<file path="config.mk">
export PLATFORM = asap7
export DESIGN_NAME = operand_sequencer
export DESIGN_NICKNAME = d
export VERILOG_FILES = /design/src/rtl/operand_sequencer_pkg.sv /design/src/rtl/operand_sequencer_rr_arb2.sv /design/src/rtl/operand_sequencer.sv
export SDC_FILE = /design/constraint.sdc
export NUM_CORES = 1
export LEC_CHECK = 0
export BUFFER_PORTS_ARGS = -buffer_cell BUFx2_ASAP7_75t_R
export CAP_MARGIN = 25
export CELL_PAD_IN_SITES_DETAIL_PLACEMENT = 0
export CELL_PAD_IN_SITES_GLOBAL_PLACEMENT = 2
export CORE_MARGIN = 1.5
export CORE_UTILIZATION = 30
export CORNER = BC
export CTS_BUF_LIST = BUFx8_ASAP7_75t_R
export CTS_CLUSTER_SIZE = 14
export DETAILED_ROUTE_END_ITERATION = 16
export PLACE_DENSITY_LB_ADDON = 0.1
export SETUP_SLACK_MARGIN = 10.0
export SLEW_MARGIN = 25
export SYNTH_ARGS = -nofsm -noshare
export SYNTH_HDL_FRONTEND = slang
export SYNTH_SLANG_ARGS = --single-unit
</file>
<file path="constraint.sdc">
# times in ps, capacitances in fF
create_clock -name clock -period 280 [get_ports clock]
set_input_delay 42 -clock clock [delete_from_list [all_inputs] [get_ports clock]]
set_output_delay 42 -clock clock [all_outputs]
set_load 5 [all_outputs]
</file>
<file path="src/rtl/operand_sequencer_pkg.sv">
// opseq_pkg: shared definitions for operand_sequencer.
//   opseq_state_t : sequencer FSM states (IDLE, LOAD, WAIT, RESP)
//   OP_A..OP_D    : datapath operand-select codes driven on dp_op
//   DW, RW        : default operand and result widths
package opseq_pkg;

  localparam int unsigned DW = 4;
  localparam int unsigned RW = 5;

  typedef enum logic [1:0] {
    IDLE,
    LOAD,
    WAIT,
    RESP
  } opseq_state_t;

  localparam logic [1:0] OP_A = 2'd0;
  localparam logic [1:0] OP_B = 2'd1;
  localparam logic [1:0] OP_C = 2'd2;
  localparam logic [1:0] OP_D = 2'd3;

endpackage

</file>
<file path="src/rtl/operand_sequencer_rr_arb2.sv">
// rr_arb2: combinational two-input round-robin arbiter.
//   valid0, valid1 : request present from requester 0 / 1
//   last_id        : requester granted at the previous handshake (registered by parent)
//   grant          : one-hot grant, bit N = requester N; zero when nobody is valid
//   grant_id       : index of the granted requester
module rr_arb2 (
  input  logic       valid0,
  input  logic       valid1,
  input  logic       last_id,
  output logic [1:0] grant,
  output logic       grant_id
);

  always_comb begin
    grant_id = 1'b0;
    if (valid0 && valid1) begin
      grant_id = ~last_id;
    end else if (valid1) begin
      grant_id = 1'b1;
    end

    grant = '0;
    if (valid0 || valid1) begin
      grant = grant_id ? 2'b10 : 2'b01;
    end
  end

endmodule

</file>
<file path="src/rtl/operand_sequencer.sv">
// operand_sequencer: two-requester front end for the four-operand
// capture/compute datapath. Accepts a packed {A,B,C,D} word over valid/ready,
// arbitrates round-robin, serialises the operands into four capture cycles,
// waits for the datapath valid pulse and returns the result with the
// requester ID over a valid/ready response channel.
//
// Optional feature macro: OPSEQ_TIMEOUT_EN
//   defined   : WAIT aborts after WAIT_MAX cycles, pulsing dp_rst_n low for one
//               cycle and responding with rsp_err=1, rsp_result=0.
//   undefined : WAIT holds indefinitely, rsp_err=0, dp_rst_n=rst_n.
//
// Ports:
//   clock, rst_n              : clock, synchronous active-low reset
//   req0_*/req1_*             : request channels (valid, 4*DW data, ready)
//   dp_d_in, dp_op, dp_capture: operand, operand select and capture strobe
//   dp_rst_n                  : datapath reset (rst_n, optionally gated by abort)
//   dp_result, dp_valid       : datapath result and all-captured pulse
//   rsp_valid, rsp_ready      : response handshake
//   rsp_result, rsp_id, rsp_err: latched result, requester ID, timeout flag
module operand_sequencer #(
  parameter int unsigned DW       = opseq_pkg::DW,
  parameter int unsigned RW       = opseq_pkg::RW,
  parameter int unsigned WAIT_MAX = 15
) (
  input  logic          clock,
  input  logic          rst_n,
  input  logic          req0_valid,
  input  logic [4*DW-1:0] req0_data,
  output logic          req0_ready,
  input  logic          req1_valid,
  input  logic [4*DW-1:0] req1_data,
  output logic          req1_ready,
  output logic [DW-1:0] dp_d_in,
  output logic [1:0]    dp_op,
  output logic          dp_capture,
  output logic          dp_rst_n,
  input  logic [RW-1:0] dp_result,
  input  logic          dp_valid,
  output logic          rsp_valid,
  input  logic          rsp_ready,
  output logic [RW-1:0] rsp_result,
  output logic          rsp_id,
  output logic          rsp_err
);

  import opseq_pkg::*;

  opseq_state_t    state;
  logic [4*DW-1:0] opword;
  logic            cur_id;
  logic            last_id;
  logic [1:0]      grant;
  logic            grant_id;
  logic            accept;
  logic [4*DW-1:0] req_word;

  rr_arb2 u_arb (
    .valid0   (req0_valid),
    .valid1   (req1_valid),
    .last_id  (last_id),
    .grant    (grant),
    .grant_id (grant_id)
  );

  assign req0_ready = rst_n && (state == IDLE) && grant[0];
  assign req1_ready = rst_n && (state == IDLE) && grant[1];
  assign accept     = req0_ready || req1_ready;
  assign req_word   = grant_id ? req1_data : req0_data;

`ifdef OPSEQ_TIMEOUT_EN
  localparam int unsigned CW = $clog2(WAIT_MAX + 1);
  logic [CW-1:0] wait_cnt;
  logic          abort;
  logic          err_q;

  assign dp_rst_n = rst_n & ~abort;
  assign rsp_err  = err_q;
`else
  logic unused_wait_max;
  assign unused_wait_max = (WAIT_MAX != 0);
  assign dp_rst_n = rst_n;
  assign rsp_err  = 1'b0;
`endif

  // opword is kept as a shift register: the next operand to present is
  // always in the top DW bits, so A..D leave in order without an index mux.
  always_ff @(posedge clock) begin
    if (!rst_n) begin
      state      <= IDLE;
      opword     <= '0;
      cur_id     <= 1'b0;
      last_id    <= 1'b1;
      dp_d_in    <= '0;
      dp_op      <= OP_A;
      dp_capture <= 1'b0;
      rsp_valid  <= 1'b0;
      rsp_result <= '0;
      rsp_id     <= 1'b0;
`ifdef OPSEQ_TIMEOUT_EN
      wait_cnt   <= '0;
      abort      <= 1'b0;
      err_q      <= 1'b0;
`endif
    end else begin
`ifdef OPSEQ_TIMEOUT_EN
      abort <= 1'b0;
`endif
      unique case (state)
        IDLE: begin
          if (accept) begin
            opword     <= req_word << DW;
            cur_id     <= grant_id;
            last_id    <= grant_id;
            dp_d_in    <= req_word[4*DW-1 -: DW];
            dp_op      <= OP_A;
            dp_capture <= 1'b1;
            state      <= LOAD;
          end
        end

        LOAD: begin
          dp_d_in <= opword[4*DW-1 -: DW];
          opword  <= opword << DW;
          unique case (dp_op)
            OP_A:    dp_op <= OP_B;
            OP_B:    dp_op <= OP_C;
            OP_C:    dp_op <= OP_D;
            default: begin
              dp_d_in    <= dp_d_in;
              dp_capture <= 1'b0;
              state      <= WAIT;
`ifdef OPSEQ_TIMEOUT_EN
              wait_cnt   <= '0;
`endif
            end
          endcase
        end

        WAIT: begin
          if (dp_valid) begin
            rsp_result <= dp_result;
            rsp_id     <= cur_id;
            rsp_valid  <= 1'b1;
            state      <= RESP;
`ifdef OPSEQ_TIMEOUT_EN
            err_q      <= 1'b0;
          end else if (wait_cnt == CW'(WAIT_MAX - 1)) begin
            // Last allowed WAIT cycle passed without dp_valid.
            abort      <= 1'b1;
            rsp_result <= '0;
            rsp_id     <= cur_id;
            err_q      <= 1'b1;
            rsp_valid  <= 1'b1;
            state      <= RESP;
          end else begin
            wait_cnt   <= wait_cnt + CW'(1);
`endif
          end
        end

        RESP: begin
          if (rsp_ready) begin
            rsp_valid <= 1'b0;
            state     <= IDLE;
          end
        end

        default: state <= IDLE;
      endcase
    end
  end

endmodule

</file>
<file path="asap7_excerpts/config.mk">
# From asap7/config.mk (excerpt)
# A value set with ?= is a default, which the design's own settings replace.
export DONT_USE_CELLS          = *x1p*_ASAP7* *xp*_ASAP7*
export DONT_USE_CELLS          += SDF* ICG*
export IO_PLACER_H             ?= M4
export IO_PLACER_V             ?= M5
export PLACE_DENSITY ?= 0.60
export MIN_ROUTING_LAYER       ?= M2
export MIN_CLK_ROUTING_LAYER   ?= M4
export MAX_ROUTING_LAYER       ?= M7
</file>
<file path="asap7_excerpts/tech.lef">
# From asap7/lef/asap7_tech_1x_201209.lef (excerpt)
LAYER M2
  TYPE ROUTING ;
  DIRECTION HORIZONTAL ;
  WIDTH 0.018 ;
  PITCH 0.045 0.036 ;
END M2
LAYER M3
  TYPE ROUTING ;
  DIRECTION VERTICAL ;
  PITCH 0.036 ;
  WIDTH 0.018 ;
END M3
LAYER M4
  TYPE ROUTING ;
  DIRECTION HORIZONTAL ;
  PITCH 0.048 ;
  WIDTH 0.024 ;
END M4
LAYER M5
  TYPE ROUTING ;
  DIRECTION VERTICAL ;
  PITCH 0.048 ;
  WIDTH 0.024 ;
END M5
LAYER M6
  TYPE ROUTING ;
  DIRECTION HORIZONTAL ;
  PITCH 0.064 ;
  WIDTH 0.032 ;
END M6
LAYER M7
  TYPE ROUTING ;
  DIRECTION VERTICAL ;
  PITCH 0.064 ;
  WIDTH 0.032 ;
  TYPE ROUTING ;
  DIRECTION VERTICAL ;
END M7
# From asap7/lef/asap7sc7p5t_28_R_1x_220121a.lef (excerpt)
SITE asap7sc7p5t
  CLASS CORE ;
  SIZE 0.054 BY 0.270 ;
END asap7sc7p5t
</file>
<file path="asap7_excerpts/setRC.tcl">
# From asap7/setRC.tcl (excerpt)
# Resistance in kohm and capacitance in fF, per um of wire. Final timing uses extracted values instead.
set_layer_rc -layer M2 -resistance 4.62311E-02 -capacitance 1.84542E-01
set_layer_rc -layer M3 -resistance 3.63251E-02 -capacitance 1.53955E-01
set_layer_rc -layer M4 -resistance 2.03083E-02 -capacitance 1.89434E-01
set_layer_rc -layer M5 -resistance 1.93005E-02 -capacitance 1.71593E-01
set_layer_rc -layer M6 -resistance 1.18619E-02 -capacitance 1.76146E-01
set_layer_rc -layer M7 -resistance 1.25311E-02 -capacitance 1.47030E-01
set_wire_rc -signal -resistance 3.23151E-02 -capacitance 1.73323E-01
set_wire_rc -clock -resistance 5.13971E-02 -capacitance 1.44549E-01
</file>
<file path="asap7_excerpts/cells.lib">
/* Parts of the Liberty data used for synthesis and timing (excerpt, values as in the source).
   Cells: for some kinds of gate, the type with the most total area after synthesis of run 1. It
   also covers part of the worst setup path after layout of run 1. Some of that path's arcs have
   their delay table, in full. Where several tables fit an arc's edges, the slowest sets its delay;
   tables that set no delay on this path are left out. Further tables are examples, with their first
   few index points only. Units and nominal conditions, the same in each file, are given once. Other
   cells, attributes and tables are omitted. */
/* asap7/lib/NLDM/asap7sc7p5t_AO_RVT_FF_nldm_211120.lib.gz */
library (asap7sc7p5t_AO_RVT_FF_nldm_211120) {
  delay_model : table_lookup;
  capacitive_load_unit (1,ff);
  leakage_power_unit : "1pW";
  time_unit : "1ps";
  voltage_unit : "1V";
  nom_temperature : 0;
  nom_voltage : 0.77;
  operating_conditions (PVT_0P77V_0C) {
    process : 1;
    temperature : 0;
    voltage : 0.77;
  }
  cell (AO32x1_ASAP7_75t_R) {
    area : 0.11664;
    leakage_power () {
      value : 81.0493;
    }
    pin (Y) {
      direction : output;
      function : "(A1 * A2 * A3) + (B1 * B2)";
      max_capacitance : 46.08;
    }
    pin (A1) {
      direction : input;
      capacitance : 0.555933;
      rise_capacitance : 0.551033;
      fall_capacitance : 0.555933;
    }
    pin (A2) {
      direction : input;
      capacitance : 0.469737;
      rise_capacitance : 0.469737;
      fall_capacitance : 0.466388;
    }
    pin (A3) {
      direction : input;
      capacitance : 0.517448;
      rise_capacitance : 0.517448;
      fall_capacitance : 0.513832;
    }
    pin (B1) {
      direction : input;
      capacitance : 0.485909;
      rise_capacitance : 0.485159;
      fall_capacitance : 0.485909;
    }
    pin (B2) {
      direction : input;
      capacitance : 0.443089;
      rise_capacitance : 0.443089;
      fall_capacitance : 0.437955;
    }
  }
}
/* asap7/lib/NLDM/asap7sc7p5t_INVBUF_RVT_FF_nldm_220122.lib.gz */
library (asap7sc7p5t_INVBUF_RVT_FF_nldm_211120) {
  cell (INVx1_ASAP7_75t_R) {
    area : 0.04374;
    leakage_power () {
      value : 32.6162;
    }
    pin (Y) {
      direction : output;
      function : "!A";
      max_capacitance : 46.08;
    }
    pin (A) {
      direction : input;
      capacitance : 0.683716;
      rise_capacitance : 0.683678;
      fall_capacitance : 0.683716;
    }
  }
}
/* asap7/lib/NLDM/asap7sc7p5t_OA_RVT_FF_nldm_211120.lib.gz */
library (asap7sc7p5t_OA_RVT_FF_nldm_211120) {
  lu_table_template (delay_template_7x7_x1) {
    variable_1 : input_net_transition;
    variable_2 : total_output_net_capacitance;
  }
  power_lut_template (power_template_7x7_x1) {
    variable_1 : input_transition_time;
    variable_2 : total_output_net_capacitance;
  }
  cell (OA211x2_ASAP7_75t_R) {
    area : 0.11664;
    leakage_power () {
      value : 109.87;
    }
    pin (Y) {
      direction : output;
      function : "(A1 * B * C) + (A2 * B * C)";
      max_capacitance : 92.16;
      timing () {
        related_pin : "B";
        timing_sense : positive_unate;
        timing_type : combinational;
        when : "(A1 * !A2 * C)";
        cell_rise (delay_template_7x7_x1) {
          index_1 ("5, 10, 20, 40, 80, 160, 320");
          index_2 ("1.44, 2.88, 5.76, 11.52, 23.04, 46.08, 92.16");
          values ( \
            "19.9853, 22.859, 27.6357, 35.9594, 51.4934, 81.8854, 142.439", \
            "21.0047, 23.8775, 28.6563, 36.9866, 52.5196, 82.9174, 143.468", \
            "23.1398, 26.0131, 30.7879, 39.1017, 54.6335, 85.0333, 145.587", \
            "26.4805, 29.3783, 34.2161, 42.6223, 58.17, 88.5883, 149.136", \
            "31.1731, 34.1676, 39.0616, 47.5133, 63.1819, 93.7542, 154.264", \
            "36.3598, 39.571, 44.6272, 53.0895, 68.7343, 99.3143, 159.993", \
            "40.5788, 44.1709, 49.7275, 58.5501, 74.2858, 104.497, 165.414" \
          );
        }
      }
      internal_power () {
        related_pin : "C";
        when : "(!A1 * A2 * B)";
        rise_power (power_template_7x7_x1) {
          index_1 ("5, 10, 20");
          index_2 ("1.44, 2.88");
          values ( \
            "0.241871, 0.248194", \
            "0.239628, 0.245737", \
            "0.236844, 0.242005" \
          );
        }
      }
    }
    pin (A1) {
      direction : input;
      capacitance : 0.541166;
      rise_capacitance : 0.536639;
      fall_capacitance : 0.541166;
    }
    pin (A2) {
      direction : input;
      capacitance : 0.570419;
      rise_capacitance : 0.570067;
      fall_capacitance : 0.570419;
    }
    pin (B) {
      direction : input;
      capacitance : 0.437017;
      rise_capacitance : 0.437017;
      fall_capacitance : 0.430291;
    }
    pin (C) {
      direction : input;
      capacitance : 0.447261;
      rise_capacitance : 0.447261;
      fall_capacitance : 0.439142;
    }
  }
}
/* asap7/lib/NLDM/asap7sc7p5t_SIMPLE_RVT_FF_nldm_211120.lib.gz */
library (asap7sc7p5t_SIMPLE_RVT_FF_nldm_250407) {
  lu_table_template (delay_template_7x7) {
    variable_1 : input_net_transition;
    variable_2 : total_output_net_capacitance;
  }
  cell (AND2x2_ASAP7_75t_R) {
    area : 0.08748;
    cell_leakage_power : 91.3895;
    leakage_power () {
      value : 91.3895;
    }
    pin (Y) {
      direction : output;
      function : "(A * B)";
      max_capacitance : 92.16;
    }
    pin (A) {
      direction : input;
      capacitance : 0.565527;
      rise_capacitance : 0.565527;
      fall_capacitance : 0.554236;
    }
    pin (B) {
      direction : input;
      capacitance : 0.577011;
      rise_capacitance : 0.576139;
      fall_capacitance : 0.577011;
    }
  }
  cell (AND3x2_ASAP7_75t_R) {
    area : 0.10206;
    pin (Y) {
      direction : output;
      function : "(A * B * C)";
      max_capacitance : 92.16;
      timing () {
        related_pin : "A";
        timing_sense : positive_unate;
        timing_type : combinational;
        cell_rise (delay_template_7x7) {
          index_1 ("5, 10, 20, 40, 80, 160, 320");
          index_2 ("1.44, 2.88, 5.76, 11.52, 23.04, 46.08, 92.16");
          values ( \
            "19.7908, 22.7188, 27.5813, 36.007, 51.625, 82.1707, 143.01", \
            "21.0839, 24.0122, 28.8687, 37.2853, 52.9175, 83.4654, 144.317", \
            "23.8646, 26.776, 31.6239, 40.0569, 55.6743, 86.2347, 147.083", \
            "28.2914, 31.2559, 36.2005, 44.7001, 60.3662, 90.9164, 151.755", \
            "34.4359, 37.4083, 42.3086, 50.8737, 66.7762, 97.4245, 158.276", \
            "42.8951, 46.0487, 51.075, 59.6349, 75.3844, 106.149, 167.247", \
            "54.5027, 57.9922, 63.3499, 72.1495, 87.9087, 118.352, 179.421" \
          );
        }
      }
    }
    pin (A) {
      direction : input;
      capacitance : 0.654126;
      rise_capacitance : 0.653265;
      fall_capacitance : 0.654126;
    }
    pin (B) {
      direction : input;
      capacitance : 0.612335;
      rise_capacitance : 0.612335;
      fall_capacitance : 0.60135;
    }
    pin (C) {
      direction : input;
      capacitance : 0.645518;
      rise_capacitance : 0.645518;
      fall_capacitance : 0.633676;
    }
  }
}
/* asap7/lib/NLDM/asap7sc7p5t_SEQ_RVT_FF_nldm_220123.lib */
library (asap7sc7p5t_SEQ_RVT_FF_nldm_220123) {
  lu_table_template (delay_template_7x7) {
    variable_1 : input_net_transition;
    variable_2 : total_output_net_capacitance;
  }
  power_lut_template (passive_power_template_7x1) {
    variable_1 : input_transition_time;
  }
  cell (DFFHQNx1_ASAP7_75t_R) {
    area : 0.2916;
    leakage_power () {
      value : 150.698;
    }
    pin (QN) {
      direction : output;
      function : "IQN";
      max_capacitance : 46.08;
      timing () {
        related_pin : "CLK";
        timing_sense : non_unate;
        timing_type : rising_edge;
        cell_rise (delay_template_7x7) {
          index_1 ("5, 10, 20, 40, 80, 160, 320");
          index_2 ("0.72, 1.44, 2.88, 5.76, 11.52, 23.04, 46.08");
          values ( \
            "33.7549, 37.0862, 42.5329, 51.6495, 67.6078, 98.0141, 158.312", \
            "35.3278, 38.6193, 44.0722, 53.2093, 69.1807, 99.5755, 159.863", \
            "37.8917, 41.225, 46.6707, 55.7888, 71.7458, 102.15, 162.447", \
            "41.5975, 44.9369, 50.3807, 59.4977, 75.4545, 105.863, 166.15", \
            "46.4214, 49.7606, 55.2055, 64.3239, 80.2705, 110.691, 170.977", \
            "52.6827, 56.0193, 61.4665, 70.5944, 86.5556, 116.977, 177.287", \
            "60.1412, 63.481, 68.9239, 78.0464, 94.0076, 124.42, 184.711" \
          );
        }
      }
    }
    pin (CLK) {
      direction : input;
      capacitance : 0.52201;
      rise_capacitance : 0.517449;
      fall_capacitance : 0.52201;
      internal_power () {
        when : "(!D * !QN)";
        fall_power (passive_power_template_7x1) {
          index_1 ("5, 10");
          values ( \
            "0.729938, 0.724046" \
          );
        }
      }
    }
    pin (D) {
      direction : input;
      capacitance : 0.62135;
      rise_capacitance : 0.62135;
      fall_capacitance : 0.619256;
    }
    ff (IQN,IQNN) {
      clocked_on : "CLK";
      next_state : "!D";
    }
  }
}
</file>
; ---- Word-level counts from Yosys, hierarchy flattened
; Cells that the tools add are included.
[totals]
regBits = 34
latch_bits = 0
mem_bits_rw = 0
romBits = 0
in_bits = 43
output_inout_bits = 18
mem_count = 0
[classes]
n_addsub = 0
multipliers = 0
div = 0
magnitude_cmp = 0
eq_ne = 11
shifts = 0
mux = 24
n_bitwise = 1
n_reduce_logical = 19
[ops]
columns = op, n
row1 = $mux W16, 2
row2 = $pmux W16 S2, 1
row3 = $mux W2, 7
row4 = $reduce_and A3 Y1, 4
row5 = $ne A2 B2 Y1 const B, 5
row6 = $mux W4, 2
row7 = $pmux W2 S4, 1
row8 = $pmux W4 S2, 1
row9 = $eq A2 B2 Y1 const B, 3
row10 = $mux W1, 6
row11 = $pmux W2 S3, 1
row12 = $reduce_and A2 Y1, 3
row13 = $eq A2 B1 Y1 const B, 2
row14 = $logic_and A1 B1 Y1, 4
row15 = $logic_not A2 Y1, 2
row16 = $ne A4 B4 Y1 const B, 1
row17 = $pmux W1 S2, 2
row18 = $pmux W2 S2, 1
row19 = $reduce_and A4 Y1, 1
row20 = $reduce_bool A2 Y1, 2
row21 = $reduce_or A3 Y1, 1
row22 = $logic_or A1 B1 Y1, 2
row23 = $not A1 Y1, 1

; ---- Logic depth before layout (Yosys ltp)
; Gate-level depths: netlist of run 1.
[depth]
ltp_word = 8
ltp_mapped = 6
ltp_nobuf = 5

; ---- Hierarchy
; Synthesis of run 1 repeated with hierarchy kept, for this count alone.
[hier_totals]
cells_unflattened = 208
hier_area_um2 = 24.290
[modules_own_cells]
columns = module, n_inst, cells_each, area_each_um2, seq_area_each_um2
row1 = operand_sequencer, 1, 204, 23.940, 8.748
row2 = rr_arb2, 1, 4, 0.350, 0.000

; ---- Worst setup path after synthesis of run 1
; No wires, ideal clock.
[synth_path]
path_kind = register to output
startpoint = register state[0]
endpoint = output port req0_ready
arrival_ps = 116.7
required_ps = 238.0
setup_slack_ps = 121.3
path_stages_with_launch = 5
path_cell_list = DFFHQNx1 > BUFx6f > AND3x2 > OA211x2 > BUFx3
[synth_via]
elab_chain_len = 3
[synth_lines]
columns = item, line_no
row1 = from (decl), operand_sequencer.sv:48  ; opseq_state_t state;
row2 = from (signal assigned), operand_sequencer.sv:89  ; state <= IDLE;
row3 = from (signal assigned), operand_sequencer.sv:117  ; state <= LOAD;
row4 = from (signal assigned), operand_sequencer.sv:131  ; state <= WAIT;
row5 = $logic_not A2 Y1, operand_sequencer.sv:65  ; assign req0_ready = rst_n && (state == IDLE) && grant[0];
row6 = $logic_and A1 B1 Y1 (2 in a row), operand_sequencer.sv:65
row7 = to (decl), operand_sequencer.sv:29  ; output logic req0_ready,
; Every way passes these cells.

; ---- Worst setup path after layout of run 1
[layout_path]
startpoint = register state[1]
endpoint = output port req0_ready
; The elaborated chain is that of the path after synthesis.

; ---- The excerpt's cells in the synthesized netlist of run 1
[synth_cells_by_type]
columns = cell, n, total_area_um2
row1 = DFFHQNx1, 30, 8.748
row2 = OA211x2, 20, 2.333
row3 = AO32x1, 14, 1.633
row4 = AND2x2, 18, 1.575
row5 = INVx1, 33, 1.443
row6 = AND3x2, 1, 0.102
row7 = other types (19), 87, 8.661
row8 = all cells, 203, 24.494

; ---- Cell delays on the worst setup path of the routed design of run 1
; Extracted parasitics: loads include the wires, and delays are computed at the effective capacitance, not at the whole load.
[layout_launch]
path_kind = register to output
launch_clk_at_ps = 35.2
[layout_arcs]
columns = cell, pins, edge_in_out, input_wire_delay_ps, in_slew_ps, fanout, load_fF, cell_delay_ps, t_out_ps
row1 = DFFHQNx1, CLK -> QN, rise -> rise, 0.0, 10.1, 20, 15.96, 79.5, 114.7
row2 = AND3x2, A -> Y, rise -> rise, 2.8, 105.6, 5, 4.37, 42.6, 160.2
row3 = OA211x2, B -> Y, rise -> rise, 0.3, 21.2, 2, 1.37, 23.2, 183.6
row4 = BUFx2, A -> Y, rise -> rise, 0.1, 9.9, 1, 5.20, 19.7, 203.4
[layout_capture]
arrival_ps = 203.9
required_ps = 238.0
setup_slack_ps = 34.1

==> results of run 1 <==
==> Yosys cell counts <==
library cell and n:
OR2x6 1, OA211x2 20, INVx2 2, TIELOx1 1, AND3x2 1, AO21x1 12
AO221x1 8, INVx3 1, AND4x1 2, AOI21x1 2, BUFx6f 3, AND3x1 4
OA21x2 18, NOR2x1 3, AND2x2 18, NAND2x2 3, AO32x1 14, OR3x1 1
OAI21x1 2, BUFx3 3, INVx1 33, BUFx2 11, AO21x2 1, DFFHQNx1 30
NAND2x1 9
==> worst max-delay path: stages (launching register included) <==
cell	delay, ps
DFFHQNx1	80
AND3x2	43
OA211x2	23
BUFx2	20
==> sequential cells by signal, indices dropped and copies added, names as in the netlist <==
signal	flops
opword	12
rsp_result	5
dp_d_in	4
dp_op	2
state	2
cur_id	1
dp_capture	1
last_id	1
rsp_id	1
rsp_valid	1
==> metrics by stage <==
step | util [%] | total power (uW) | std cells | hold slack (ps)
2_1_floorplan | - | 283 | 203 | 44.8
3_3_place_gp | 36.5 | 305 | 312 | 45.8
3_5_place_dp | 36.5 | 304 | 312 | 45.8
4_1_cts | 37.8 | 455 | 318 | 21.4
5_1_grt | 37.8 | 466 | 318 | 22.3
6_report | 37.8 | 453 | 318 | 22.0
==> report_power, final <==
part | switching [uW] | internal, uW | total, uW
logic | 55.0 | 56.7 | 112
clock network | 56.9 | 96.6 | 154
registers | 5.64 | 182 | 187
total | 118 | 335 | 453
==> layout make-up <==
type / instances / share of cell area [%]
inverters: 36 / 5.38
clock buffers: 6 / 3.46
repair buffers: 60 / 14.5
flip-flops and latches: 30 / 28.8
multi-input cells: 119 / 41.4
well taps: 66 / 6.34
tie cells: 1 / 0.144
==> kinds of logic (layout without fill, tap and decap cells) <==
logic type      after synthesis  in the layout  synth area share [%]
other cells                   1              1                 0.179
buf+inv                      53            102                  12.8
compound gates               77             77                  35.1
simple gates                 42             42                  16.3
flops                        30             30                  35.7
==> worst min-delay path by stage <==
stage,start,endpoint,slack (ps),cells after the start
after CTS,rst_n,last_id,21,2
after global routing,rst_n,last_id,22,2
after detailed placement,opword[10],opword[10],46,2
after global placement,dp_d_in[2],dp_d_in[2],46,2
final,rst_n,last_id,22,2
after floorplan,opword[10],opword[10],45,2
==> cell usage in the layout (no fill, tap or decap), types with 2 or more instances in the layout <==
master / instances
AND2x2: 18
AND3x1: 4
AND4x1: 2
AO21x1: 12
AO221x1: 8
AO32x1: 14
AOI21x1: 2
BUFx2: 59
BUFx8: 6
DFFHQNx1: 30
INVx1: 33
INVx2: 2
NAND2x1: 9
NAND2x2: 3
NOR2x1: 3
OA211x2: 20
OA21x2: 18
OAI21x1: 2
==> metal layers <==
| metal | track usage [%] | up-vias | wire, um |
|---|---|---|---|
| M1 | - | 802 | - |
| M2 | 12.0 | 993 | 260 |
| M3 | 8.49 | 103 | 246 |
| M4 | 1.97 | 40 | 46 |
| M5 | 2.53 | 0 | 44 |
| M6 | 0 | 0 | 0 |
| M7 | 0 | - | 0 |
==> flow_summary.toml, run 1 <==
[route]
route.final.wire_length_um = 597
ant_nets = 0
vias_per_cell = 6.09
detailroute.via_count = 1938
drt_first_pass_iters = 4
drt_first_iter_violations = 84
residual_drc_count = 0
wl_per_cell_um = 1.88

[synthesis]
synth_cells = 203
yosysSeqAreaShare_pct = 35.7
postSynthNetCount = 246
synth_cell_type_count = 25
ys.warnings.count = 1
netlist_area_um2 = 24.5
yosys_register_bits = 30
synth_area_leader_cell = "DFFHQNx1"
post_synth_main_area_contributors = "DFFHQNx1 (36%), OA211x2 (9.5%), OA21x2 (7.5%)"
postSynthAreaPerCell_um2 = 0.121
synth.top_cell.area_share_pct = 35.7

[critical_path]
start_kind = "register"
critPathRequiredTime_ps = 238
regToRegEndpoint = "dp_d_in[3]"
worst-r2r-setup-slack_ps = 78
timing_worst_setup_path_type = "register to primary output"
timing.critical_path.to = "req0_ready"
regToRegStartpoint = "state[1]"
critPathLaunch = "state[1]"
crit_fanout = 20
worst_r2r_path_depth = 4
end_kind = "primary output"
worst-endpoint-arrival_ps = 204

[final_layout]
num_antenna_cells = 0
finish.instance_area_um2 = 30.4
drive_gt1_share_pct = 52.0
fin_nets = 296
multi_input_area_um2 = 12.6
fillers = 444
area_growth_syn_to_layout_pct = 23.9
storage_cell_area_um2 = 8.75

[clock_tree]
cts.path.max_buffers = 2
clkLatencyLatePin_ps = 35
cts_post_setup_buffers_inserted = 0
ctsHoldBuffers = 0
cts.root.buffer_cell = "BUFx8"
htreeDepth = 2
cts_inserted_buffers = 5
gates_resized_cts_repair = 0
clk_transition_reported_paths_ps = 10
cts_sinks = 30
tritoncts = "built"

[timing]
period_minus_slack_ps = 246
fin_crit_sh_pct = 87.8
timing.final.max_slew_violations = 0
setup-tns-final_ps = 0
rsz0062_at_grt = "no"
clock.fmax_mhz = 4070
timing.final.hold_violations = 0
fin_skew_ps = 1.44
final_report_setup_violation_count = 0
fin_ws_ps = 34.1
maxSlewHeadroom_pct = 66.9
worst_max_slew_pin_slew_ps = 106

[hold_path]
hold_path.class = "input pin to register"

[placement]
placed_cell_area_um2 = 29.3
pre_cts_ws_ps = 73.4
place.detailed.hpwl_um = 451
place.gp.congestion = 0.508
buffer_ports.inserted = 59

[floorplan]
initial_core_util_pct = 30.5
die_height_um = 12.0
die_w_um = 12.0
io-pin-count = 61
floorplan.die_area_um2 = 145
core_area_um2 = 80.4
num_rows = 33

[global_routing]
grt_pass1_wl_um = 954
via_count_of_the_first_global_routing_pass = 1908
grt_ovf = 0
grt_start_max_net_pins = 39
groute.usage.overall_pct = 5.07

[pwr]
vdd_ir_drop_max_v = 0.00339
power.density_mw_per_mm2 = 14900
leakage_uw = 0.0182

[job]
drv_cap = 0

[outcome]
status = "finished, final reports clean"
Note: power is estimated with default switching activity, not from simulation.
==> inputs of run 2 (changes only) <==
- CTS_BUF_LIST: BUFx8_ASAP7_75t_R -> unset
- SYNTH_HIERARCHICAL: unset -> 1
- SYNTH_MINIMUM_KEEP_SIZE: unset -> 0
==> flow_summary.toml, run 2 <==
[timing]
clock.fmax_mhz = 4640
timing.final.hold_violations = 0
maxSlewHeadroom_pct = 69.4
fin_skew_ps = 2.28
setup-tns-final_ps = 0
worst_max_slew_pin_slew_ps = 97.8
final_report_setup_violation_count = 0
period_minus_slack_ps = 215
fin_crit_sh_pct = 76.9
rsz0062_at_grt = "no"
timing.final.max_slew_violations = 0

[route]
drt_first_pass_iters = 4
ant_nets = 0
residual_drc_count = 0
wirelength_m2_um = 264
vias_per_cell = 5.87
detailroute.via_count = 1914
drt_first_iter_violations = 48
m3RoutedLength_um = 234
wl_m4_um = 49
wl_per_cell_um = 1.78
route.final.wire_length_um = 580

[critical_path]
regToRegStartpoint = "last_id"
timing_worst_setup_path_type = "register to primary output"
start_kind = "register"
crit_fanout = 11
end_kind = "primary output"
regToRegEndpoint = "dp_d_in[2]"
critPathLaunch = "state[1]"
worst-r2r-setup-slack_ps = 66
worst-endpoint-arrival_ps = 173
worst_r2r_path_depth = 6
timing.critical_path.to = "req1_ready"
critPathRequiredTime_ps = 238

[clock_tree]
tritoncts = "built"
clk_transition_reported_paths_ps = 20
clkLatencyLatePin_ps = 36
ctsHoldBuffers = 0
cts.root.buffer_cell = "BUFx2"
cts_sinks = 30
gates_resized_cts_repair = 0
cts_post_setup_buffers_inserted = 0
cts_inserted_buffers = 5
cts.path.max_buffers = 2
htreeDepth = 2

[floorplan]
die_height_um = 12.0
core_area_um2 = 77.4
num_rows = 32
floorplan.die_area_um2 = 144
io-pin-count = 61
initial_core_util_pct = 31.4
die_w_um = 12.0

[synthesis]
synth_compound_area_share_pct = 30.7
post_synth_fa_ha_maj_area_fraction_pct = 0
post_synth_main_area_contributors = "DFFHQNx1 (36%), AO221x1 (7.8%), AO21x1 (7.6%)"
post_synth_xor_area_fraction_pct = 0
synth_comb_area_leader = "compound AO/OA/AOI/OAI gates"
yosys_register_bits = 30
synth_cells = 208
yosysSeqAreaShare_pct = 36.0
ys_dominant_reg_cell = "DFFHQNx1"
synth_area_leader_cell = "DFFHQNx1"
synth_common_cells = "INVx1 (33), DFFHQNx1 (30), AO21x1 (21), AND2x2 (18), AND3x1 (16)"
synth_simple_gate_area_share_pct = 21.7
netlist_area_um2 = 24.3
postSynthAreaPerCell_um2 = 0.117
ys.warnings.count = 33
yosysMostFrequentCell = "INVx1"
synth.top_cell.area_share_pct = 36.0
postSynthNetCount = 251
async_flop_share_pct = 0
synth_cell_type_count = 23

[job]
drv_cap = 0

[global_routing]
global_route.peak_usage_layer = "M2"
via_count_of_the_first_global_routing_pass = 1913
globalRoutem4Util_pct = 2.62
globalRoutem3Util_pct = 8.51
grt_pass1_wl_um = 931
gr-usage-m2_pct = 11.1
grt_ovf = 0
groute.usage.overall_pct = 4.92
grt_start_max_net_pins = 18

[final_layout]
fin_nets = 306
largest_reg_flops = 12
layout_top_registers = "opword (12), rsp_result (5), dp_d_in (4)"
fillers = 433
mostFrequentLayoutCell = "BUFx2"
drive_gt1_share_pct = 45.4
num_antenna_cells = 0
layout_common_cells = "BUFx2 (64), INVx1 (33), DFFHQNx1 (30)"
area_growth_syn_to_layout_pct = 24.0
finish.instance_area_um2 = 30.1
max_flop_register = "opword"

[hold_path]
hold_start = "dp_result[1]"
hold_path.class = "input pin to register"

[placement]
buffer_ports.inserted = 59
place.detailed.hpwl_um = 435
placed_cell_area_um2 = 29.6
place.gp.congestion = 0.498

[pwr]
vdd_ir_drop_max_v = 0.00245
power.density_mw_per_mm2 = 13000
leakage_uw = 0.0177

[outcome]
status = "finished, final reports clean"
==> run 2: how the worst min path moves through the flow <==
stage / end / slack (ps) / depth (start not counted)
after global placement: cur_id / 41 / 1
after floorplan: cur_id / 39 / 1
final: rsp_result[1] / 24 / 2
after CTS: rsp_result[0] / 23 / 2
after detailed placement: cur_id / 41 / 1
after global routing: rsp_result[1] / 21 / 2
==> run 2: report_power, final <==
group	internal, uW	switching [uW]	total, uW
clock	32.7	53.1	85.8
combinational	59.7	57.2	117
sequential	181	7.28	188
total	273	118	391
==> run 2: layout make-up <==
class	count	area, um2	area share (%)
multi-input combinational	127	12.7	42.3
clock buffer	6	0.481	1.60
tie	1	0.0437	0.145
sequential	30	8.75	29.1
tap	64	1.87	6.20
inverter	34	1.50	4.99
timing repair buffer	64	4.74	15.7
==> run 2: cells by family after synthesis <==
group,Yosys count
buffers and inverters,50
AND/OR/NAND/NOR,60
flip-flops,30
other,1
AO/OA/AOI/OAI,67
==> run 2: metal layers <==
metal  part of all wire [%]  vias up
M2                       46      985
M3                       40       87
M7                        0        -
M6                        0        0
M5                      5.3        2
M1                        -      809
M4                      8.4       31
==> run 2: through the flow <==
step           instances  utilization [%]  total power (uW)  hold slack [ps]  setup slack [ps]
6_report             326             38.9               391             24.2              64.6
3_5_place_dp         320             38.3               313             41.1              51.0
5_1_grt              326             38.9               405             21.1              56.0
2_1_floorplan        208                -               288             39.1              81.3
3_3_place_gp         320             38.3               313             41.3              52.7
4_1_cts              326             38.9               395             22.8              64.4
==> run 2: worst max-delay path, cell delays in order (launching register included) <==
cell      delay, ps
DFFHQNx1         63
AND3x2           36
AND2x2           18
BUFx2            19
==> inputs of run 3 (changes only) <==
- CORE_UTILIZATION: 30 -> 28
- clock period: 280 -> 180 ps (I/O delays scaled with it)
==> flow_summary.toml, run 3 (same netlist as run 2, synthesis figures left out) <==
[outcome]
status = "finished, final reports clean"

[critical_path]
timing_worst_setup_path_type = "register to primary output"
cpLargestDelayFamily = "flip-flops"
worst_path_largest_cell_delay_ps = 41
critPathRequiredTime_ps = 153
crit_slowest_cell = "DFFHQNx1"
crit_fanout = 3
worst-endpoint-arrival_ps = 150
end_kind = "primary output"
start_kind = "register"
timing.critical_path.buf_inv = 3
critical_path_cell_by_cell = "INVx1 -> OA21x2 -> BUFx3 -> AND2x4 -> BUFx6f"
worst-r2r-setup-slack_ps = 3

[final_layout]
layout_top_registers = "opword (12), rsp_result (5), dp_d_in (4)"
storage_cell_area_um2 = 8.75
num_antenna_cells = 0
fillers = 474
largest_reg_flops = 12
mostFrequentLayoutCell = "BUFx2"
area_growth_syn_to_layout_pct = 38.1
fin_nets = 330
max_flop_register = "opword"
drive_gt1_share_pct = 53.5
final_cell_count_no_fill = 356
multi_input_area_um2 = 13.1
layout_common_cells = "BUFx2 (64), INVx1 (31), DFFHQNx1 (30)"
finish.instance_area_um2 = 33.5

[placement]
place.detailed.hpwl_um = 462
place.gp.congestion = 0.512
pre_cts_ws_ps = 1.59
inst_count_dp = 337
placed_cell_area_um2 = 31.2
buffer_ports.inserted = 59

[floorplan]
die_height_um = 12.3
io-pin-count = 61
floorplan.die_area_um2 = 152
num_rows = 34
initial_core_util_pct = 28.5
core_area_um2 = 85.3
die_w_um = 12.3

[clock_tree]
cts_inserted_buffers = 5
clkLatencyLatePin_ps = 37
htreeDepth = 2
clk_transition_reported_paths_ps = 22
cts.root.buffer_cell = "BUFx2"
cts.path.max_buffers = 2
tritoncts = "built"
cts_sinks = 30
ctsHoldBuffers = 0

[timing]
clock.fmax_mhz = 5650
maxSlewHeadroom_pct = 86.8
timing.final.max_slew_violations = 0
period_minus_slack_ps = 177
fin_crit_sh_pct = 98.4
worst_max_slew_pin_slew_ps = 42.4
timing.final.hold_violations = 0
final_report_setup_violation_count = 0
rsz0062_at_grt = "yes"
fin_skew_ps = 2.50
fin_ws_ps = 2.96

[route]
drt_first_iter_violations = 37
wirelength_m2_um = 271
ant_nets = 0
route.final.wire_length_um = 618
detailroute.via_count = 2014
highest_signal_layer = "M5"
residual_drc_count = 0
vias_per_cell = 5.66
wl_per_cell_um = 1.74
wl_m4_um = 58
m3RoutedLength_um = 254
drt_first_pass_iters = 4

[pwr]
leakage_uw = 0.0211
vdd_ir_drop_max_v = 0.00367
power.density_mw_per_mm2 = 20900

[hold_path]
hold_path.class = "input pin to register"

[job]
drv_cap = 0

[global_routing]
groute.usage.overall_pct = 4.99
grt_start_max_net_pins = 17
grt_ovf = 0
grt_pass1_wl_um = 948
via_count_of_the_first_global_routing_pass = 1957
## run 3: cell count changes in the layout (fill, tap and decap cells not counted), sizes merged
cell  change
BUF      +26
## run 3: what timing repair did
item	CTS	global route
gates cloned	3	0
pin swaps	5	2
setup buffers	7	2
hold endpoints to repair	0	0
gates resized for setup	14	6
setup endpoints to repair	17	24
## run 3: through the flow
step                power (uW)  util [%]  hold slack [ps]  TNS (ps)
floorplan                  451         -             36.5     -86.9
global placement           506      36.6             40.7         0
detailed placement         505      36.6             41.4         0
CTS                        698      38.9             7.15         0
global route               723      39.3             5.06     -27.8
finish                     699      39.3             8.22         0
## run 3: worst paths after layout
check / cells past startpoint / start / endpoint
worst max register to register: 8 / last_id / opword[10]
worst min register to register: 1 / cur_id / cur_id
worst max-delay path: 5 / last_id / req0_ready
worst min-delay path: 2 / dp_result[3] / rsp_result[3]
## run 3: routing by layer
layer / vias up / track usage (%)
M5: 0 / 1.95
M3: 98 / 8.83
M6: 0 / 0
M7: - / 0
M4: 33 / 2.71
M1: 859 / -
M2: 1024 / 11.1
## run 3: cell type report
| cell class | count | area share (%) |
|---|---|---|
| Clock buffer | 8 | 2.35 |
| Inverter | 34 | 4.57 |
| Multi-Input combinational cell | 127 | 39.0 |
| Sequential cell | 30 | 26.1 |
| Tap cell | 68 | 5.91 |
| Tie cell | 1 | 0.130 |
| Timing Repair Buffer | 88 | 22.0 |
## run 3: report_power, final
part / internal (uW) / total [uW] / switching [uW]
Sequential: 281 / 293 / 11.4
Clock: 95.0 / 185 / 89.6
Combinational: 122 / 222 / 99.9
Total: 498 / 699 / 201
